`src/rtl/serial_cla_subtractor_pkg.sv`:
```
// Shared definitions for the nibble-serial lookahead subtractor.
package sub_pkg;

    // Datapath slice width; the operand is consumed this many bits per cycle.
    localparam int NIB_W = 4;

    // Controller states.
    typedef enum logic [1:0] {
        S_IDLE = 2'd0,
        S_CALC = 2'd1,
        S_DONE = 2'd2
    } state_t;

    // Width of the nibble index counter; never narrower than one bit.
    function automatic int idx_width(input int n);
        return (n > 1) ? $clog2(n) : 1;
    endfunction

endpackage

```
`src/rtl/serial_cla_subtractor_if.sv`:
```
// Operand/result handshake bundle for the serial subtractor.
interface serial_cla_subtractor_if #(
    parameter int WIDTH = 16
);
    logic             in_valid;
    logic             in_ready;
    logic [WIDTH-1:0] a;
    logic [WIDTH-1:0] b;
    logic             out_valid;
    logic             out_ready;
    logic [WIDTH-1:0] diff;
    logic             borrow;
    logic             overflow;

    // Producer of operands / consumer of results.
    modport master (
        output in_valid, a, b, out_ready,
        input  in_ready, out_valid, diff, borrow, overflow
    );

    // The subtractor itself.
    modport slave (
        input  in_valid, a, b, out_ready,
        output in_ready, out_valid, diff, borrow, overflow
    );
endinterface

```
`src/rtl/serial_cla_subtractor_cla4_slice.sv`:
```
// Combinational 4-bit carry-lookahead adder slice with flattened carries.
module cla4_slice (
    input  logic [3:0] x,
    input  logic [3:0] y,
    input  logic       c_in,
    output logic [3:0] s,
    output logic       c_out
);
    logic [3:0] p;
    logic [3:0] g;
    logic [3:0] c;

    assign p = x ^ y;
    assign g = x & y;

    // Every carry is a two-level sum of products of g, p and c_in.
    assign c[0] = c_in;
    assign c[1] = g[0] | (p[0] & c_in);
    assign c[2] = g[1] | (p[1] & g[0]) | (p[1] & p[0] & c_in);
    assign c[3] = g[2] | (p[2] & g[1]) | (p[2] & p[1] & g[0])
                | (p[2] & p[1] & p[0] & c_in);
    assign c_out = g[3] | (p[3] & g[2]) | (p[3] & p[2] & g[1])
                 | (p[3] & p[2] & p[1] & g[0])
                 | (p[3] & p[2] & p[1] & p[0] & c_in);

    assign s = p ^ c;
endmodule

```
`src/rtl/serial_cla_subtractor.sv`:
```
// Nibble-serial two's-complement subtractor: diff = a - b over WIDTH/4 cycles.
//
// state  | meaning
// -------+-----------------------------------------------
// S_IDLE | waiting for an operand pair (in_ready high)
// S_CALC | one nibble per clock through the lookahead slice
// S_DONE | result presented until out_ready
module serial_cla_subtractor
    import sub_pkg::*;
#(
    parameter int WIDTH = 16
) (
    input  logic                    clk,
    input  logic                    rst,
    serial_cla_subtractor_if.slave  bus
);
    localparam int N  = WIDTH / NIB_W;
    localparam int KW = idx_width(N);
    localparam int MSB = WIDTH - 1;
    localparam logic [KW-1:0] K_LAST = KW'(N - 1);

    state_t state_q, state_d;

    logic [N-1:0][NIB_W-1:0] a_q;
    logic [N-1:0][NIB_W-1:0] b_q;
    logic [N-1:0][NIB_W-1:0] diff_q;
    logic [KW-1:0]           k_q;
    logic                    carry_q;
    logic                    borrow_q;
    logic                    overflow_q;

    logic             accept;
    logic             last_nib;
    logic [NIB_W-1:0] a_nib;
    logic [NIB_W-1:0] b_inv;
    logic [NIB_W-1:0] s_nib;
    logic             c_out;

    assign a_nib = a_q[k_q];
    assign b_inv = ~b_q[k_q];

    cla4_slice u_slice (
        .x     (a_nib),
        .y     (b_inv),
        .c_in  (carry_q),
        .s     (s_nib),
        .c_out (c_out)
    );

    // State register.
    always_ff @(posedge clk) begin
        if (rst) state_q <= S_IDLE;
        else     state_q <= state_d;
    end

    // Next-state decode and datapath strobes.
    always_comb begin
        state_d  = state_q;
        accept   = 1'b0;
        last_nib = 1'b0;
        case (state_q)
            S_IDLE: begin
                if (bus.in_valid) begin
                    accept  = 1'b1;
                    state_d = S_CALC;
                end
            end
            S_CALC: begin
                if (k_q == K_LAST) begin
                    last_nib = 1'b1;
                    state_d  = S_DONE;
                end
            end
            S_DONE: begin
                if (bus.out_ready) state_d = S_IDLE;
            end
            default: state_d = S_IDLE;
        endcase
    end

    // Operand capture, nibble-serial accumulation and flag capture on the last nibble.
    always_ff @(posedge clk) begin
        if (rst) begin
            a_q        <= '0;
            b_q        <= '0;
            diff_q     <= '0;
            k_q        <= '0;
            carry_q    <= 1'b0;
            borrow_q   <= 1'b0;
            overflow_q <= 1'b0;
        end else if (accept) begin
            a_q     <= bus.a;
            b_q     <= bus.b;
            k_q     <= '0;
            carry_q <= 1'b1;
        end else if (state_q == S_CALC) begin
            diff_q[k_q] <= s_nib;
            carry_q     <= c_out;
            if (last_nib) begin
                // Flags are registered here so they hold until the next result.
                borrow_q   <= ~c_out;
                overflow_q <= (a_q[N-1][NIB_W-1] != b_q[N-1][NIB_W-1])
                           && (s_nib[NIB_W-1] != a_q[N-1][NIB_W-1]);
            end else begin
                k_q <= k_q + KW'(1);
            end
        end
    end

    // Handshake outputs come from state only; rst masks in_ready while asserted.
    assign bus.in_ready  = (state_q == S_IDLE) && !rst;
    assign bus.out_valid = (state_q == S_DONE);
    assign bus.diff      = diff_q;
    assign bus.borrow    = borrow_q;
    assign bus.overflow  = overflow_q;

    logic unused_msb;
    assign unused_msb = ^MSB;
endmodule

```
`src/flat_wrapper.sv`:
```
// flat-port wrapper written by rule: the top's interface ports become plain ports
module serial_cla_subtractor_flat import sub_pkg::*;
#(
    parameter int WIDTH = 16
)
  (clk, rst, bus_in_valid, bus_a, bus_b, bus_out_ready, bus_in_ready, bus_out_valid, bus_diff, bus_borrow, bus_overflow);
  serial_cla_subtractor_if #(.WIDTH(WIDTH)) bus_i ();
  input  logic clk;
  input  logic rst;
  input wire logic [$bits(bus_i.in_valid)-1:0] bus_in_valid;
  input wire logic [$bits(bus_i.a)-1:0] bus_a;
  input wire logic [$bits(bus_i.b)-1:0] bus_b;
  input wire logic [$bits(bus_i.out_ready)-1:0] bus_out_ready;
  output wire logic [$bits(bus_i.in_ready)-1:0] bus_in_ready;
  output wire logic [$bits(bus_i.out_valid)-1:0] bus_out_valid;
  output wire logic [$bits(bus_i.diff)-1:0] bus_diff;
  output wire logic [$bits(bus_i.borrow)-1:0] bus_borrow;
  output wire logic [$bits(bus_i.overflow)-1:0] bus_overflow;
  assign bus_i.in_valid = bus_in_valid;
  assign bus_i.a = bus_a;
  assign bus_i.b = bus_b;
  assign bus_i.out_ready = bus_out_ready;
  assign bus_in_ready = bus_i.in_ready;
  assign bus_out_valid = bus_i.out_valid;
  assign bus_diff = bus_i.diff;
  assign bus_borrow = bus_i.borrow;
  assign bus_overflow = bus_i.overflow;
  serial_cla_subtractor #(.WIDTH(WIDTH)) u_core (.clk(clk), .rst(rst), .bus(bus_i));
endmodule
```
`config.mk`:
```
export PLATFORM = asap7
export DESIGN_NAME = serial_cla_subtractor_flat
export DESIGN_NICKNAME = d
export VERILOG_FILES = /design/src/rtl/serial_cla_subtractor_pkg.sv /design/src/rtl/serial_cla_subtractor_if.sv /design/src/rtl/serial_cla_subtractor_cla4_slice.sv /design/src/rtl/serial_cla_subtractor.sv /design/src/flat_wrapper.sv
export SDC_FILE = /design/constraint.sdc
export NUM_CORES = 1
export LEC_CHECK = 0
export BUFFER_PORTS_ARGS = -buffer_cell BUFx2_ASAP7_75t_R
export CAP_MARGIN = 20
export CORE_MARGIN = 0.75
export CORE_UTILIZATION = 42
export CORNER = BC
export DETAILED_ROUTE_END_ITERATION = 16
export REMOVE_ABC_BUFFERS = 1
export SLEW_MARGIN = 5
export SYNTH_ARGS = -nofsm -noshare
export SYNTH_HDL_FRONTEND = slang
export SYNTH_SLANG_ARGS = --single-unit
```
`constraint.sdc`:
```
# times in ps, capacitances in fF
create_clock -name clk -period 370 [get_ports clk]
set_clock_uncertainty 15 [all_clocks]
set_input_delay 18.5 -clock clk [delete_from_list [all_inputs] [get_ports clk]]
set_output_delay 18.5 -clock clk [all_outputs]
set_load 0.5 [all_outputs]
```
=== After elaboration in Yosys (flattened, before gate mapping) ===
Cells that the tools add are included.

* Register bits after elaboration: 55
* Bits of input ports: 36
* Output and inout port bits: 20
* Word-level logic and storage cells: 89

* $add $sub $neg: 1
* $lt $le $gt $ge: 2
* Equality and inequality tests: 8
* Muxes and demuxes: 17
* Bitwise logic cells: 33
* Reduce and logical (&&, ||, !) cells: 11

{| class="wikitable"
|+ Operator list
! kind !! number
|-
| 1-bit bitwise AND || 16
|-
| 4-bit binary-select mux with 2-bit select || 2
|-
| 16-bit bitwise mux || 1
|-
| 4-bit two-way mux || 3
|-
| 1-bit OR || 10
|-
| 4-bit demux with 2-bit select || 1
|-
| 4-bit bitwise XOR || 2
|-
| 1-bit two-way mux || 6
|-
| 2-bit two-way mux || 3
|-
| 2-bit case mux with 3 select lines || 1
|-
| 3-bit AND reduction || 2
|-
| 4-bit bitwise AND || 1
|-
| 2-bit equality test (second input constant) || 2
|-
| 2-bit != test (second input constant) || 2
|-
| 4-bit inverter || 1
|-
| 2-bit AND reduction || 2
|-
| 1-bit logical AND || 3
|-
| 2-bit by 3-bit < comparator with 1-bit output (second input constant) || 1
|-
| 1-bit inverter || 3
|-
| 2-bit by 1-bit adder with 2-bit output (second input constant) || 1
|-
| 2-bit by 1-bit equality test with 1-bit output (second input constant) || 1
|-
| 2-bit by 1-bit greater-or-equal comparator with 1-bit output (second input constant) || 1
|-
| 2-bit zero test || 1
|-
| 1-bit != test || 2
|-
| 4 further kinds || 4
|}

=== Depth between registers and ports, before layout ===
Gate-level depths: netlist (run 1).

* Depth after elaboration: 11
* Gate-level depth with buffers: 11
* Gate-level depth less buffers: 9

=== Modules after synthesis ===
A second synthesis (run 1) with hierarchy kept.

* Cells, all modules: 292
* Area, all modules: 38.535 sq um

{| class="wikitable"
|+ By module, submodules not included
! module !! times used !! cells an instance !! area each (sq um) !! sequential area each (sq um)
|-
| serial_cla_subtractor || 1 || 279 || 36.887 || 16.038
|-
| cla4_slice || 1 || 13 || 1.648 || 0.000
|}

=== Least setup slack after synthesis (run 1) ===
Ideal clock, no wire load.

* Kind: reg-to-reg
* Start: register u_core.k_q[0]
* End: register u_core.overflow_q (netlist: u_core.bus.overflow)
* Data arrival time: 274.2 ps
* Required time: 344.9 ps
* Slack: 70.7 ps
* Cell stages (with the launch flop): 11
* Path buffers: 1
* Period minus slack after synthesis: 299.3 ps
* Cells stage by stage: DFFHQNx1 > BUFx2 > NAND2x1 > OA211x2 > NOR2x1 > FAx1 > OA21x2 > OR4x1 > AO22x2 > AO221x1 > OA211x2

* Longest elaborated chain between the ends: 11

{| class="wikitable"
|+ Ends and longest elaborated chain
! item !! RTL line !! source
|-
| start, declared || serial_cla_subtractor.sv:27 || <nowiki>logic [KW-1:0] k_q;</nowiki>
|-
| start signal, assigned || serial_cla_subtractor.sv:105 || <nowiki>k_q <= k_q + KW'(1);</nowiki>
|-
| 4-bit binary-select mux with 2-bit select || serial_cla_subtractor.sv:40 || <nowiki>assign b_inv = ~b_q[k_q];</nowiki>
|-
| 4-bit two-way mux (not written as such) || serial_cla_subtractor.sv:40 ||
|-
| 4-bit inverter || serial_cla_subtractor.sv:40 ||
|-
| 4-bit bitwise XOR or 4-bit bitwise AND (tied branches) || serial_cla_subtractor_cla4_slice.sv:13, serial_cla_subtractor_cla4_slice.sv:14 ||
|-
| 1-bit bitwise AND (on tied branches) || serial_cla_subtractor_cla4_slice.sv:20, serial_cla_subtractor_cla4_slice.sv:21 ||
|-
| 1-bit OR (tied with other cells) || serial_cla_subtractor_cla4_slice.sv:20 || <nowiki>assign c[3] = g[2] | (p[2] & g[1]) | (p[2] & p[1] & g[0])</nowiki>
|-
| 1-bit OR or 1-bit bitwise AND (tied branches) || serial_cla_subtractor_cla4_slice.sv:20, serial_cla_subtractor_cla4_slice.sv:21 ||
|-
| 1-bit OR || serial_cla_subtractor_cla4_slice.sv:21 || <nowiki>| (p[2] & p[1] & p[0] & c_in);</nowiki>
|-
| 4-bit bitwise XOR || serial_cla_subtractor_cla4_slice.sv:26 || <nowiki>assign s = p ^ c;</nowiki>
|-
| 1-bit != test || serial_cla_subtractor.sv:103 || <nowiki>&& (s_nib[NIB_W-1] != a_q[N-1][NIB_W-1]);</nowiki>
|-
| 1-bit logical AND || serial_cla_subtractor.sv:103 ||
|-
| end signal, assigned || serial_cla_subtractor.sv:102 || <nowiki>overflow_q <= (a_q[N-1][NIB_W-1] != b_q[N-1][NIB_W-1])</nowiki>
|-
| end, declared || serial_cla_subtractor.sv:30 || <nowiki>logic overflow_q;</nowiki>
|}

Parallel ways exist; a longest one is shown, timed or not. The select of a mux whose other input is x is not followed.
A chain may end at the register's enable or synchronous reset.

=== Worst setup path after layout (run 1) ===
Same ends and word-level chain as after synthesis.

==> results by group, run 1 <==
STA
  • Setup-failing EPs final: 0
  • Setup TNS: 0 ps
  • RSZ-0062 raised after global routing: no
  • Final-report hold violation count: 0
  • Fin. max-slew vios: 0
  • Worst slew pin tran: between 200 and 250 ps
  • Rel. slew slack: 0.3110
  • Max Fclk: 3.439 GHz
  • Final worst path period need: about 290 ps
  • Final period util: 0.7858

Worst setup path
  • CP Launch Type: flop
  • Worst EP required: approximately 400 ps
  • Setup crit end kind: flop
  • Largest stage delay on the critical path: ~70 ps
  • Worst EP arrival: about 320 ps
  • Kind of critical path: flop to flop
  • Crit-path slowest cell: DFFHQNx1
  • Crit Path Max Fanout: 10
  • Most Frequent Cell on Critical Path: OA211x2
  • Critical Path, Cell by Cell: NAND2x1 -> OA211x2 -> NOR2x1 -> FAx1 -> OA21x2 -> OR4x1 -> AO22x2 -> AO221x1 -> OA211x2

Yosys
  • Mapped Area: around 42 um2
  • Synth async-reset ratio: 0
  • Main synth FF type: DFFHQNx1
  • Yosys reg bits: 55
  • Post-Syn Area per Cell: ~0.14 um2
  • Post-synthesis sequential area ratio: 0.3794
  • Netlist cell types: 31
  • Post-Syn Instances: about 310
  • Synth warn: 1

Power and ir drop
  • Gate power share: 0.268
  • VDD IR max: between 3 and 4 mV
  • Static Leak: approximately 34 nW
  • Clk network pwr share: 0.297
  • PD cells: ~11000 mW/mm2
  • Internal power: around 0.42 mW
  • NetSw: approximately 0.16 mW
  • Part of the power in registers: 0.435
  • Final Total Pwr: 0.5877 mW
  • Switching share of power: 0.2771

Clock tree
  • CTS buffer count: 5
  • Worst skew pair latency: between 40 and 50 ps
  • CTS tree: built
  • # H-tree levels: 2
  • Largest buffer count on any clock path: 2
  • Clk sinks: 55
  • Reg clk slew, reported paths: slightly above 40 ps
  • CTS resizes: 0
  • Root Buffer: BUFx2
  • Setup Buffers After CTS: 0

Floorplanning
  • Core area: about 97 um2
  • Die X: ~12 um
  • Row Count: 36
  • Initial Util: 0.4353
  • Die height: 11.53 um
  • Die ar.: approximately 130 um2
  • Top-Level Pins: 56

Route
  • DR vias: between 3000 and 4000
  • 1st-iter DRT viols: 100
  • M2 wire length: approximately 330 um
  • 1st-pass router iterations: 2
  • M4 Wirelength: around 41 um
  • Drt drc: 0
  • Drt total wl: a little under 800 um
  • Wire per inst: 1.502 um
  • Routed Antenna Nets: 0
  • Wire length on M3: 395 um
  • Via density: between 6 and 7

Global route
  • GRT Overall Usage: 0.07264
  • First-pass GRT wire length: roughly 1300 um
  • Vias in the first global route: 3053
  • Total grt overflow: 0
  • Largest net degree at the start of global routing: 54

Run
  • Max-Cap Viols: 0

Finish
  • Fin cells: approximately 520
  • Net count, final: between 400 and 500
  • Share of layout cells above drive strength 1: 0.6014
  • N_diodes: 0
  • Final Instance Area: roughly 54 um2
  • Area grow syn2layout: 28.77%

Min path
  • Min-Delay Path Class: primary input to flop

Placement
  • Dpl cells: ~420
  • Dpl cell area: 46.36 um2
  • GPL Wtd Cong: ~0.55
  • Port bufs: 55
  • Detail Placement HPWL: 531.4 um

Outcome
  • Status: completed
-- worst paths after layout --
check,startpoint,endpoint,slack (ps),cells past startpoint
max,u_core.k_q[0],u_core.bus.overflow,79,9
min reg2reg,u_core.bus.borrow,u_core.bus.borrow,39,2
min,bus_b[6],u_core.b_q[6],4,4
max reg2reg,u_core.k_q[0],u_core.bus.overflow,79,9
-- worst max-delay path, delay by kind of cell (launching register included) --
| kind | cells | cell delay, ps |
|---|---|---|
| simple gates | 3 | 54 |
| compound gates | 5 | 120 |
| flops | 1 | 71 |
| fa+ha+maj | 1 | 31 |
-- timing repair --
item	CTS	global route
setup endpoints to repair	0	0
hold buffers	87	5
endpoints found under the hold margin	35	5
-- synth_stat cells (all sizes together) (2+ instances only) --
master   n  area share
AND3     5       0.010
AOI21    5       0.014
AND2    14       0.030
AOI211   7       0.029
NOR2     4      0.0083
AO211   13       0.072
FA       2      0.0097
BUF     23       0.058
OR3      4      0.0083
OA211   59        0.16
AO21    12       0.025
OR2     10       0.021
NAND2   43       0.089
AO221    4       0.014
MAJ      2      0.0062
INV     38       0.041
OA21     2      0.0048
DFFHQN  55        0.38
-- power groups by stage --
stage	Clock (mW)	Sequential (mW)	Combinational (mW)
floorplan	0	0.263	0.113
global placement	0	0.264	0.133
detailed placement	0	0.264	0.134
CTS	0.175	0.256	0.157
global route	0.183	0.257	0.167
finish	0.175	0.256	0.157
-- metrics by stage --
step	setup slack [ps]	hold slack, ps	utilization
floorplan	36.06	-1.766	-
global placement	76.55	15.23	0.4775
detailed placement	74.54	15.45	0.4775
CTS	78.75	3.148	0.5568
global route	67.47	2.414	0.5605
finish	79.24	4.264	0.5605
-- registers in the layout (all words and copies together) (netlist names) --
register	flops
u_core.bus.diff	16
u_core.k_q	2
u_core.b_q	16
u_core.carry_q	1
u_core.bus.borrow	1
u_core.bus.overflow	1
u_core.a_q	16
u_core.state_q	2
-- per-layer routing --
metal / share of wire / vias up / global-route usage
M2: 0.42 / 1663 / 0.1581
M5: 0.015 / 0 / 0.01147
M7: 0 / - / 0
M6: 0 / 0 / 0
M3: 0.51 / 111 / 0.1601
M1: - / 1336 / -
M4: 0.053 / 30 / 0.01944
-- layout make-up --
type,instances,area (um2)
Multi-Input combinational cell,191,22.05
Inverter,38,1.735
Tap cell,72,2.100
Timing Repair Buffer,152,11.15
Clock buffer,7,1.239
Clock inverter,1,0.1166
Sequential cell,55,16.04
Fill cell,546,42.68
-- layout by cell type (no fill, tap or decap), types with 4 or more instances in the layout --
cell	count
BUFx2	152
OA211x2	59
DFFHQNx1	55
NAND2x1	43
INVx1	36
AND2x2	13
AO211x2	13
AO21x1	11
OR2x2	10
AOI211x1	7
AND3x1	5
AOI21x1	5
BUFx3	5
NOR2x1	4
-- kinds of logic after synthesis --
logic type	count (synthesis)	share of synthesized area
flip-flops	55	0.3794
adder cells (fa/ha/maj)	4	0.01587
AND/OR/NAND/NOR	82	0.1718
XOR/XNOR	1	0.003794
AO/OA/AOI/OAI	104	0.3298
buffers and inverters	61	0.09934
Note: power is estimated with default switching activity, not from simulation.
==> run 2: changes to the inputs <==
Settings changed: PLACE_DENSITY from default to 0.66.
Clock period 370 ps to 260 ps, I/O delays scaled along.
==> results by group, run 2 (synthesized netlist as in run 1, its figures left out) <==
Outcome
  • Status: complete, but fails checks
  • Violations in the final reports: negative setup slack

Worst setup path
  • Crit Path Max Fanout: 9 (-1)
  • Worst EP arrival: 293 ps (-28 ps)
  • Kind of critical path: flop to flop
  • CP Launch Type: flop
  • Setup crit end kind: flop
  • Worst EP required: 287 ps (-113 ps)
  • Worst r2r src: u_core.k_q[0]
  • Worst reg-to-reg path cell count: 11 (+2)
  • Reg2reg end: u_core.bus.overflow
  • Reg2Reg Setup Slack: -6 ps (-85 ps)

Min path
  • Min-Delay Path Class: primary input to flop
  • Sink of the worst hold path: u_core.b_q[15]
  • Hold path depth: 4 (unchanged)
  • Hold Startpoint: bus_b[15]

Clock tree
  • Setup Buffers After CTS: 0 (unchanged)
  • Clk sinks: 55 (unchanged)
  • CTS buffer count: 5 (unchanged)
  • Worst skew pair latency: 45 ps (about the same)
  • CTS tree: built
  • # H-tree levels: 2 (unchanged)
  • Reg clk slew, reported paths: 35 ps (-6 ps)
  • Root Buffer: BUFx2
  • Largest buffer count on any clock path: 2 (unchanged)

Route
  • Routed Antenna Nets: 0 (unchanged)
  • 1st-iter DRT viols: 80 (-20%)
  • Drt drc: 0 (unchanged)
  • DR vias: 3282 (+4.5%)
  • Wire per inst: 1.447 um (-3.7%)
  • 1st-pass router iterations: 3 (+1)
  • Drt total wl: 774 um (-0.13%)
  • Via density: 6.135 (+0.81%)

Finish
  • Share of layout cells above drive strength 1: 0.6242 (+0.02284)
  • N_diodes: 0 (unchanged)
  • Area grow syn2layout: 32.46%
  • Final core occ: 0.5766 (+0.01607)
  • Leading cell type in the layout, fill and taps excluded: BUFx2
  • Net count, final: 501 (+4.2%)
  • Most frequent cells in the layout: 155 x BUFx2, 59 x OA211x2, 54 x DFFHQNx1, 43 x NAND2x1, 35 x INVx1
  • Fin cells: 535 (+3.7%)

STA
  • Final period util: 1.022 (+0.2363)
  • Setup TNS: -5.762 ps (-5.762 ps)
  • Setup-failing EPs final: 1 (+1)
  • Final-report hold violation count: 0 (unchanged)
  • Rel. slew slack: 0.7094 (+0.3984)
  • Final worst path period need: 265.8 ps (-25.00 ps)
  • Setup ws final: -5.762 ps (-85.00 ps)
  • Fin. max-slew vios: 0 (unchanged)
  • Max Fclk: 3.763 GHz (+9.4%)
  • RSZ-0062 raised after global routing: yes
  • Worst slew pin tran: 92.99 ps (-127.5 ps)

Floorplanning
  • Top-Level Pins: 56 (unchanged)
  • Die ar.: 133.0 um2 (unchanged)
  • Initial Util: 0.4353 (unchanged)
  • Die height: 11.53 um (unchanged)
  • Core area: 97.10 um2 (unchanged)
  • Row Count: 36 (unchanged)
  • Die X: 11.53 um (unchanged)

Power and ir drop
  • Final Total Pwr: 0.7875 mW (+34%)
  • PD cells: 14070 mW/mm2 (+30%)
  • Gate power share: 0.307 (+0.039)
  • Switching share of power: 0.2857 (+0.008575)
  • Static Leak: 35.65 nW (+5.9%)
  • Internal power: 0.5625 mW (+32%)
  • VDD IR max: 4.152 mV (+19%)
  • NetSw: 0.2250 mW (+38%)
  • Part of the power in registers: 0.460 (+0.025)
  • Clk network pwr share: 0.232 (-0.065)

Global route
  • Vias in the first global route: 3268 (+7.0%)
  • Total grt overflow: 0 (unchanged)
  • First-pass GRT wire length: 1352 um (+4.6%)
  • GRT Overall Usage: 0.07388 (+0.001236)
  • Largest net degree at the start of global routing: 38 (-30%)

Run
  • Max-Cap Viols: 0 (unchanged)

Placement
  • Dpl cells: 433 (+4.1%)
  • Port bufs: 55 (unchanged)
  • GPL Wtd Cong: 0.5573 (+0.47%)
  • Detail Placement HPWL: 550.7 um (+3.6%)
  • Setup WS pre-CTS: -9.658 ps (-84.19 ps)
## run 2: cell count changes in the layout (fill, tap and decap cells not counted), sizes merged
cell  previous run  this run
BUF            159       178
## run 2: what timing repair did
item,CTS,global route
endpoints found under the setup margin,6,11
hold buffers,93,2
resized for setup,3,5
pin swaps,0,1
endpoints found under the hold margin,35,2
## run 2: final cells by class
| type | instances | area [um2] |
|---|---|---|
| flip-flops and latches | 55 | 16.05 |
| multi-input cells | 191 | 22.10 |
| well taps | 72 | 2.100 |
| clock inverters | 1 | 0.07290 |
| inverters | 38 | 1.823 |
| clock buffers | 6 | 0.8019 |
| repair buffers | 172 | 13.03 |
| fillers | 542 | 41.12 |
## run 2: worst max path at each step
| stage | depth (start not counted) | to | slack [ps] | startpoint |
|---|---|---|---|---|
| after floorplan | 9 | u_core.bus.overflow | -74 | u_core.k_q[1] |
| after global placement | 10 | u_core.bus.overflow | -8 | u_core.k_q[0] |
| after detailed placement | 9 | u_core.bus.overflow | -10 | u_core.k_q[0] |
| after CTS | 11 | u_core.bus.overflow | -5 | u_core.k_q[0] |
| after global routing | 11 | u_core.bus.overflow | -11 | u_core.k_q[0] |
| final | 11 | u_core.bus.overflow | -6 | u_core.k_q[0] |
## run 2: metrics by stage
stage	cell area (um2)	hold WS, ps
after CTS	55.77	0.3083
after detailed placement	48.03	10.12
after global placement	48.03	10.02
final	55.99	2.447
after global routing	55.99	1.599
after floorplan	39.80	-7.266
## run 2: power by group through the flow
stage               sequential, mW  combinational, mW  clock (mW)
global route                 0.364              0.255       0.194
floorplan                    0.375              0.161           0
CTS                          0.363              0.241       0.185
detailed placement           0.374              0.205           0
global placement             0.374              0.204           0
finish                       0.362              0.242       0.183
## run 2: per-layer routing
metal	global-route usage	routed length, um	vias to the layer above
M6	0	0	0
M2	0.1605	313	1757
M1	-	-	1375
M7	0	0	-
M3	0.1613	400	124
M5	0.01333	13	0
M4	0.02063	47	26
## run 2: worst max-delay path, stage by stage (launching register included)
cell,delay (ps)
DFFHQNx1,44
BUFx6f,17
NAND2x1,6
OA211x2,25
AO21x2,22
FAx1,25
BUFx3,22
INVx2,5
AO211x2,18
AO22x2,19
AO221x1,20
OA211x2,25
==> run 3: changes to the inputs <==
Settings changed: BUFFER_PORTS_ARGS -buffer_cell BUFx2_ASAP7_75t_R to -buffer_cell BUFx3_ASAP7_75t_R, CORE_ASPECT_RATIO from default to 1.1.
==> results by group, run 3 (synthesized netlist as in run 1, its figures left out) <==
Placement
  • Detail Placement HPWL: 558.4 um (+1.4%)
  • Dpl cell area: 49.21 um2 (+2.5%)
  • GPL Wtd Cong: 0.5416 (-2.8%)
  • Dpl cells: 440 (+1.6%)
  • Port bufs: 55 (unchanged)

Run
  • Max-Cap Viols: 0 (unchanged)

Route
  • Via density: 6.072 (-1.0%)
  • Wire per inst: 1.464 um (+1.2%)
  • 1st-iter DRT viols: 84 (+5.0%)
  • Routed Antenna Nets: 0 (unchanged)
  • DR vias: 3297 (+0.46%)
  • 1st-pass router iterations: 2 (-1)
  • Drt drc: 0 (unchanged)
  • Drt total wl: 795 um (+2.7%)

Finish
  • Fin cells: 543 (+1.5%)
  • Final Instance Area: 57.10 um2 (+2.0%)
  • Leading cell type in the layout, fill and taps excluded: BUFx2
  • Most frequent cells in the layout: 99 x BUFx2, 77 x BUFx3, 59 x OA211x2, 55 x DFFHQNx1, 43 x NAND2x1
  • Area grow syn2layout: 35.08%
  • N_diodes: 0 (unchanged)
  • Reg area: 16.04 um2 (about the same)
  • Multi-input gate area: 22.10 um2 (unchanged)
  • Total of fill cells in the finished design: 522 (-3.7%)
  • Net count, final: 504 (+0.60%)
  • Share of layout cells above drive strength 1: 0.6231 (-0.001064)

Global route
  • Total grt overflow: 0 (unchanged)
  • Largest net degree at the start of global routing: 31 (-18%)
  • First-pass GRT wire length: 1381 um (+2.1%)
  • GRT Overall Usage: 0.07681 (+0.002928)
  • Vias in the first global route: 3279 (+0.34%)

STA
  • Setup-failing EPs final: 1 (unchanged)
  • Worst slew pin tran: 102.3 ps (+9.328 ps)
  • Final period util: 1.023 (about the same)
  • Fin. max-slew vios: 0 (unchanged)
  • Min Hold Slack: 2.435 ps (-0.01219 ps)
  • Max Fclk: 3.761 GHz (about the same)
  • Rel. slew slack: 0.6803 (-0.02915)
  • Setup ws final: -5.855 ps (-0.09293 ps)
  • Final worst path period need: 265.9 ps (+0.09293 ps)
  • Setup TNS: -5.855 ps (-0.09293 ps)
  • Final-report hold violation count: 0 (unchanged)
  • RSZ-0062 raised after global routing: yes

Clock tree
  • Largest buffer count on any clock path: 2 (unchanged)
  • CTS buffer count: 5 (unchanged)
  • CTS tree: built
  • Root Buffer: BUFx2
  • Worst skew pair latency: 43 ps (-2 ps)
  • Clk sinks: 55 (unchanged)
  • # H-tree levels: 2 (unchanged)
  • Reg clk slew, reported paths: 33 ps (-2 ps)

Floorplanning
  • Initial Util: 0.4310 (-0.004270)
  • Die X: 11.06 um (-4.0%)
  • Die ar.: 133.0 um2 (about the same)
  • Top-Level Pins: 56 (unchanged)
  • Core area: 98.07 um2 (+0.99%)
  • Die height: 12.02 um (+4.2%)
  • Row Count: 38 (+5.6%)

Outcome
  • Violations in the final reports: negative setup slack
  • Status: complete, but fails checks

Worst setup path
  • Worst EP required: 288 ps (about the same)
  • Reg2Reg Setup Slack: -6 ps (about the same)
  • Crit Path Max Fanout: 9 (unchanged)
  • Worst EP arrival: 293 ps (about the same)
  • Kind of critical path: flop to flop
  • Setup crit end kind: flop
  • CP Launch Type: flop

Min path
  • Min-Delay Path Class: primary input to flop

Power and ir drop
  • VDD IR max: 3.975 mV (-4.3%)
  • Static Leak: 37.19 nW (+4.3%)
  • PD cells: 13380 mW/mm2 (-4.9%)
  • Final Total Pwr: 0.7637 mW (-3.0%)
-- run 3: cell count changes in the layout (fill, tap and decap cells not counted), sizes merged --
cell / change
BUF: +5
INV: -1
-- run 3: final timing paths --
| path | startpoint | end | cells after the start |
|---|---|---|---|
| min reg2reg | u_core.b_q[14] | u_core.b_q[14] | 2 |
| max | u_core.k_q[0] | u_core.bus.overflow | 10 |
| min | bus_a[12] | u_core.a_q[12] | 4 |
| max reg2reg | u_core.k_q[0] | u_core.bus.overflow | 10 |
-- run 3: worst max-delay path: stages (launching register included) --
cell      delay [ps]
DFFHQNx1          43
BUFx6f            18
BUFx12f           14
AO21x1            13
AO21x2            19
FAx1              25
AND3x1            20
OR4x1             29
AO22x2            22
AO221x1           21
OA211x2           25
-- run 3: metrics by stage --
step / utilization / worst slack, ps
after floorplan: - / -73.94
after global placement: 0.5018 / -8.946
after detailed placement: 0.5018 / -13.92
after CTS: 0.5801 / -6.592
after global routing: 0.5822 / -13.09
final: 0.5822 / -5.855
-- run 3: what timing repair did --
| action | in CTS | in global routing |
|---|---|---|
| setup buffers | 1 | 0 |
| hold buffers | 91 | 2 |
| hold endpoints to repair | 35 | 2 |
| setup endpoints to repair | 6 | 11 |
| gates resized for setup | 3 | 2 |
| pin swaps | 3 | 0 |
| gates cloned | 1 | 0 |
-- run 3: layout make-up --
type / count / area share
clock buffers: 8 / 0.01175
inverters: 38 / 0.03064
multi-input cells: 191 / 0.3871
flip-flops and latches: 55 / 0.2809
well taps: 76 / 0.03882
repair buffers: 175 / 0.2508
-- run 3: report_power, final --
part | internal [mW] | total (mW) | switching (mW)
Sequential | 0.345 | 0.362 | 0.0168
Combinational | 0.147 | 0.254 | 0.107
Clock | 0.0497 | 0.148 | 0.0980
-- run 3: per-layer routing --
layer / global-route usage / vias up / wire (um) / share of wire
M5: 0.01721 / 0 / 19 / 0.024
M7: 0 / - / 0 / 0
M4: 0.02148 / 29 / 49 / 0.062
M3: 0.1625 / 116 / 404 / 0.51
M2: 0.1706 / 1770 / 322 / 0.41
M6: 0 / 0 / 0 / 0
M1: - / 1382 / - / -
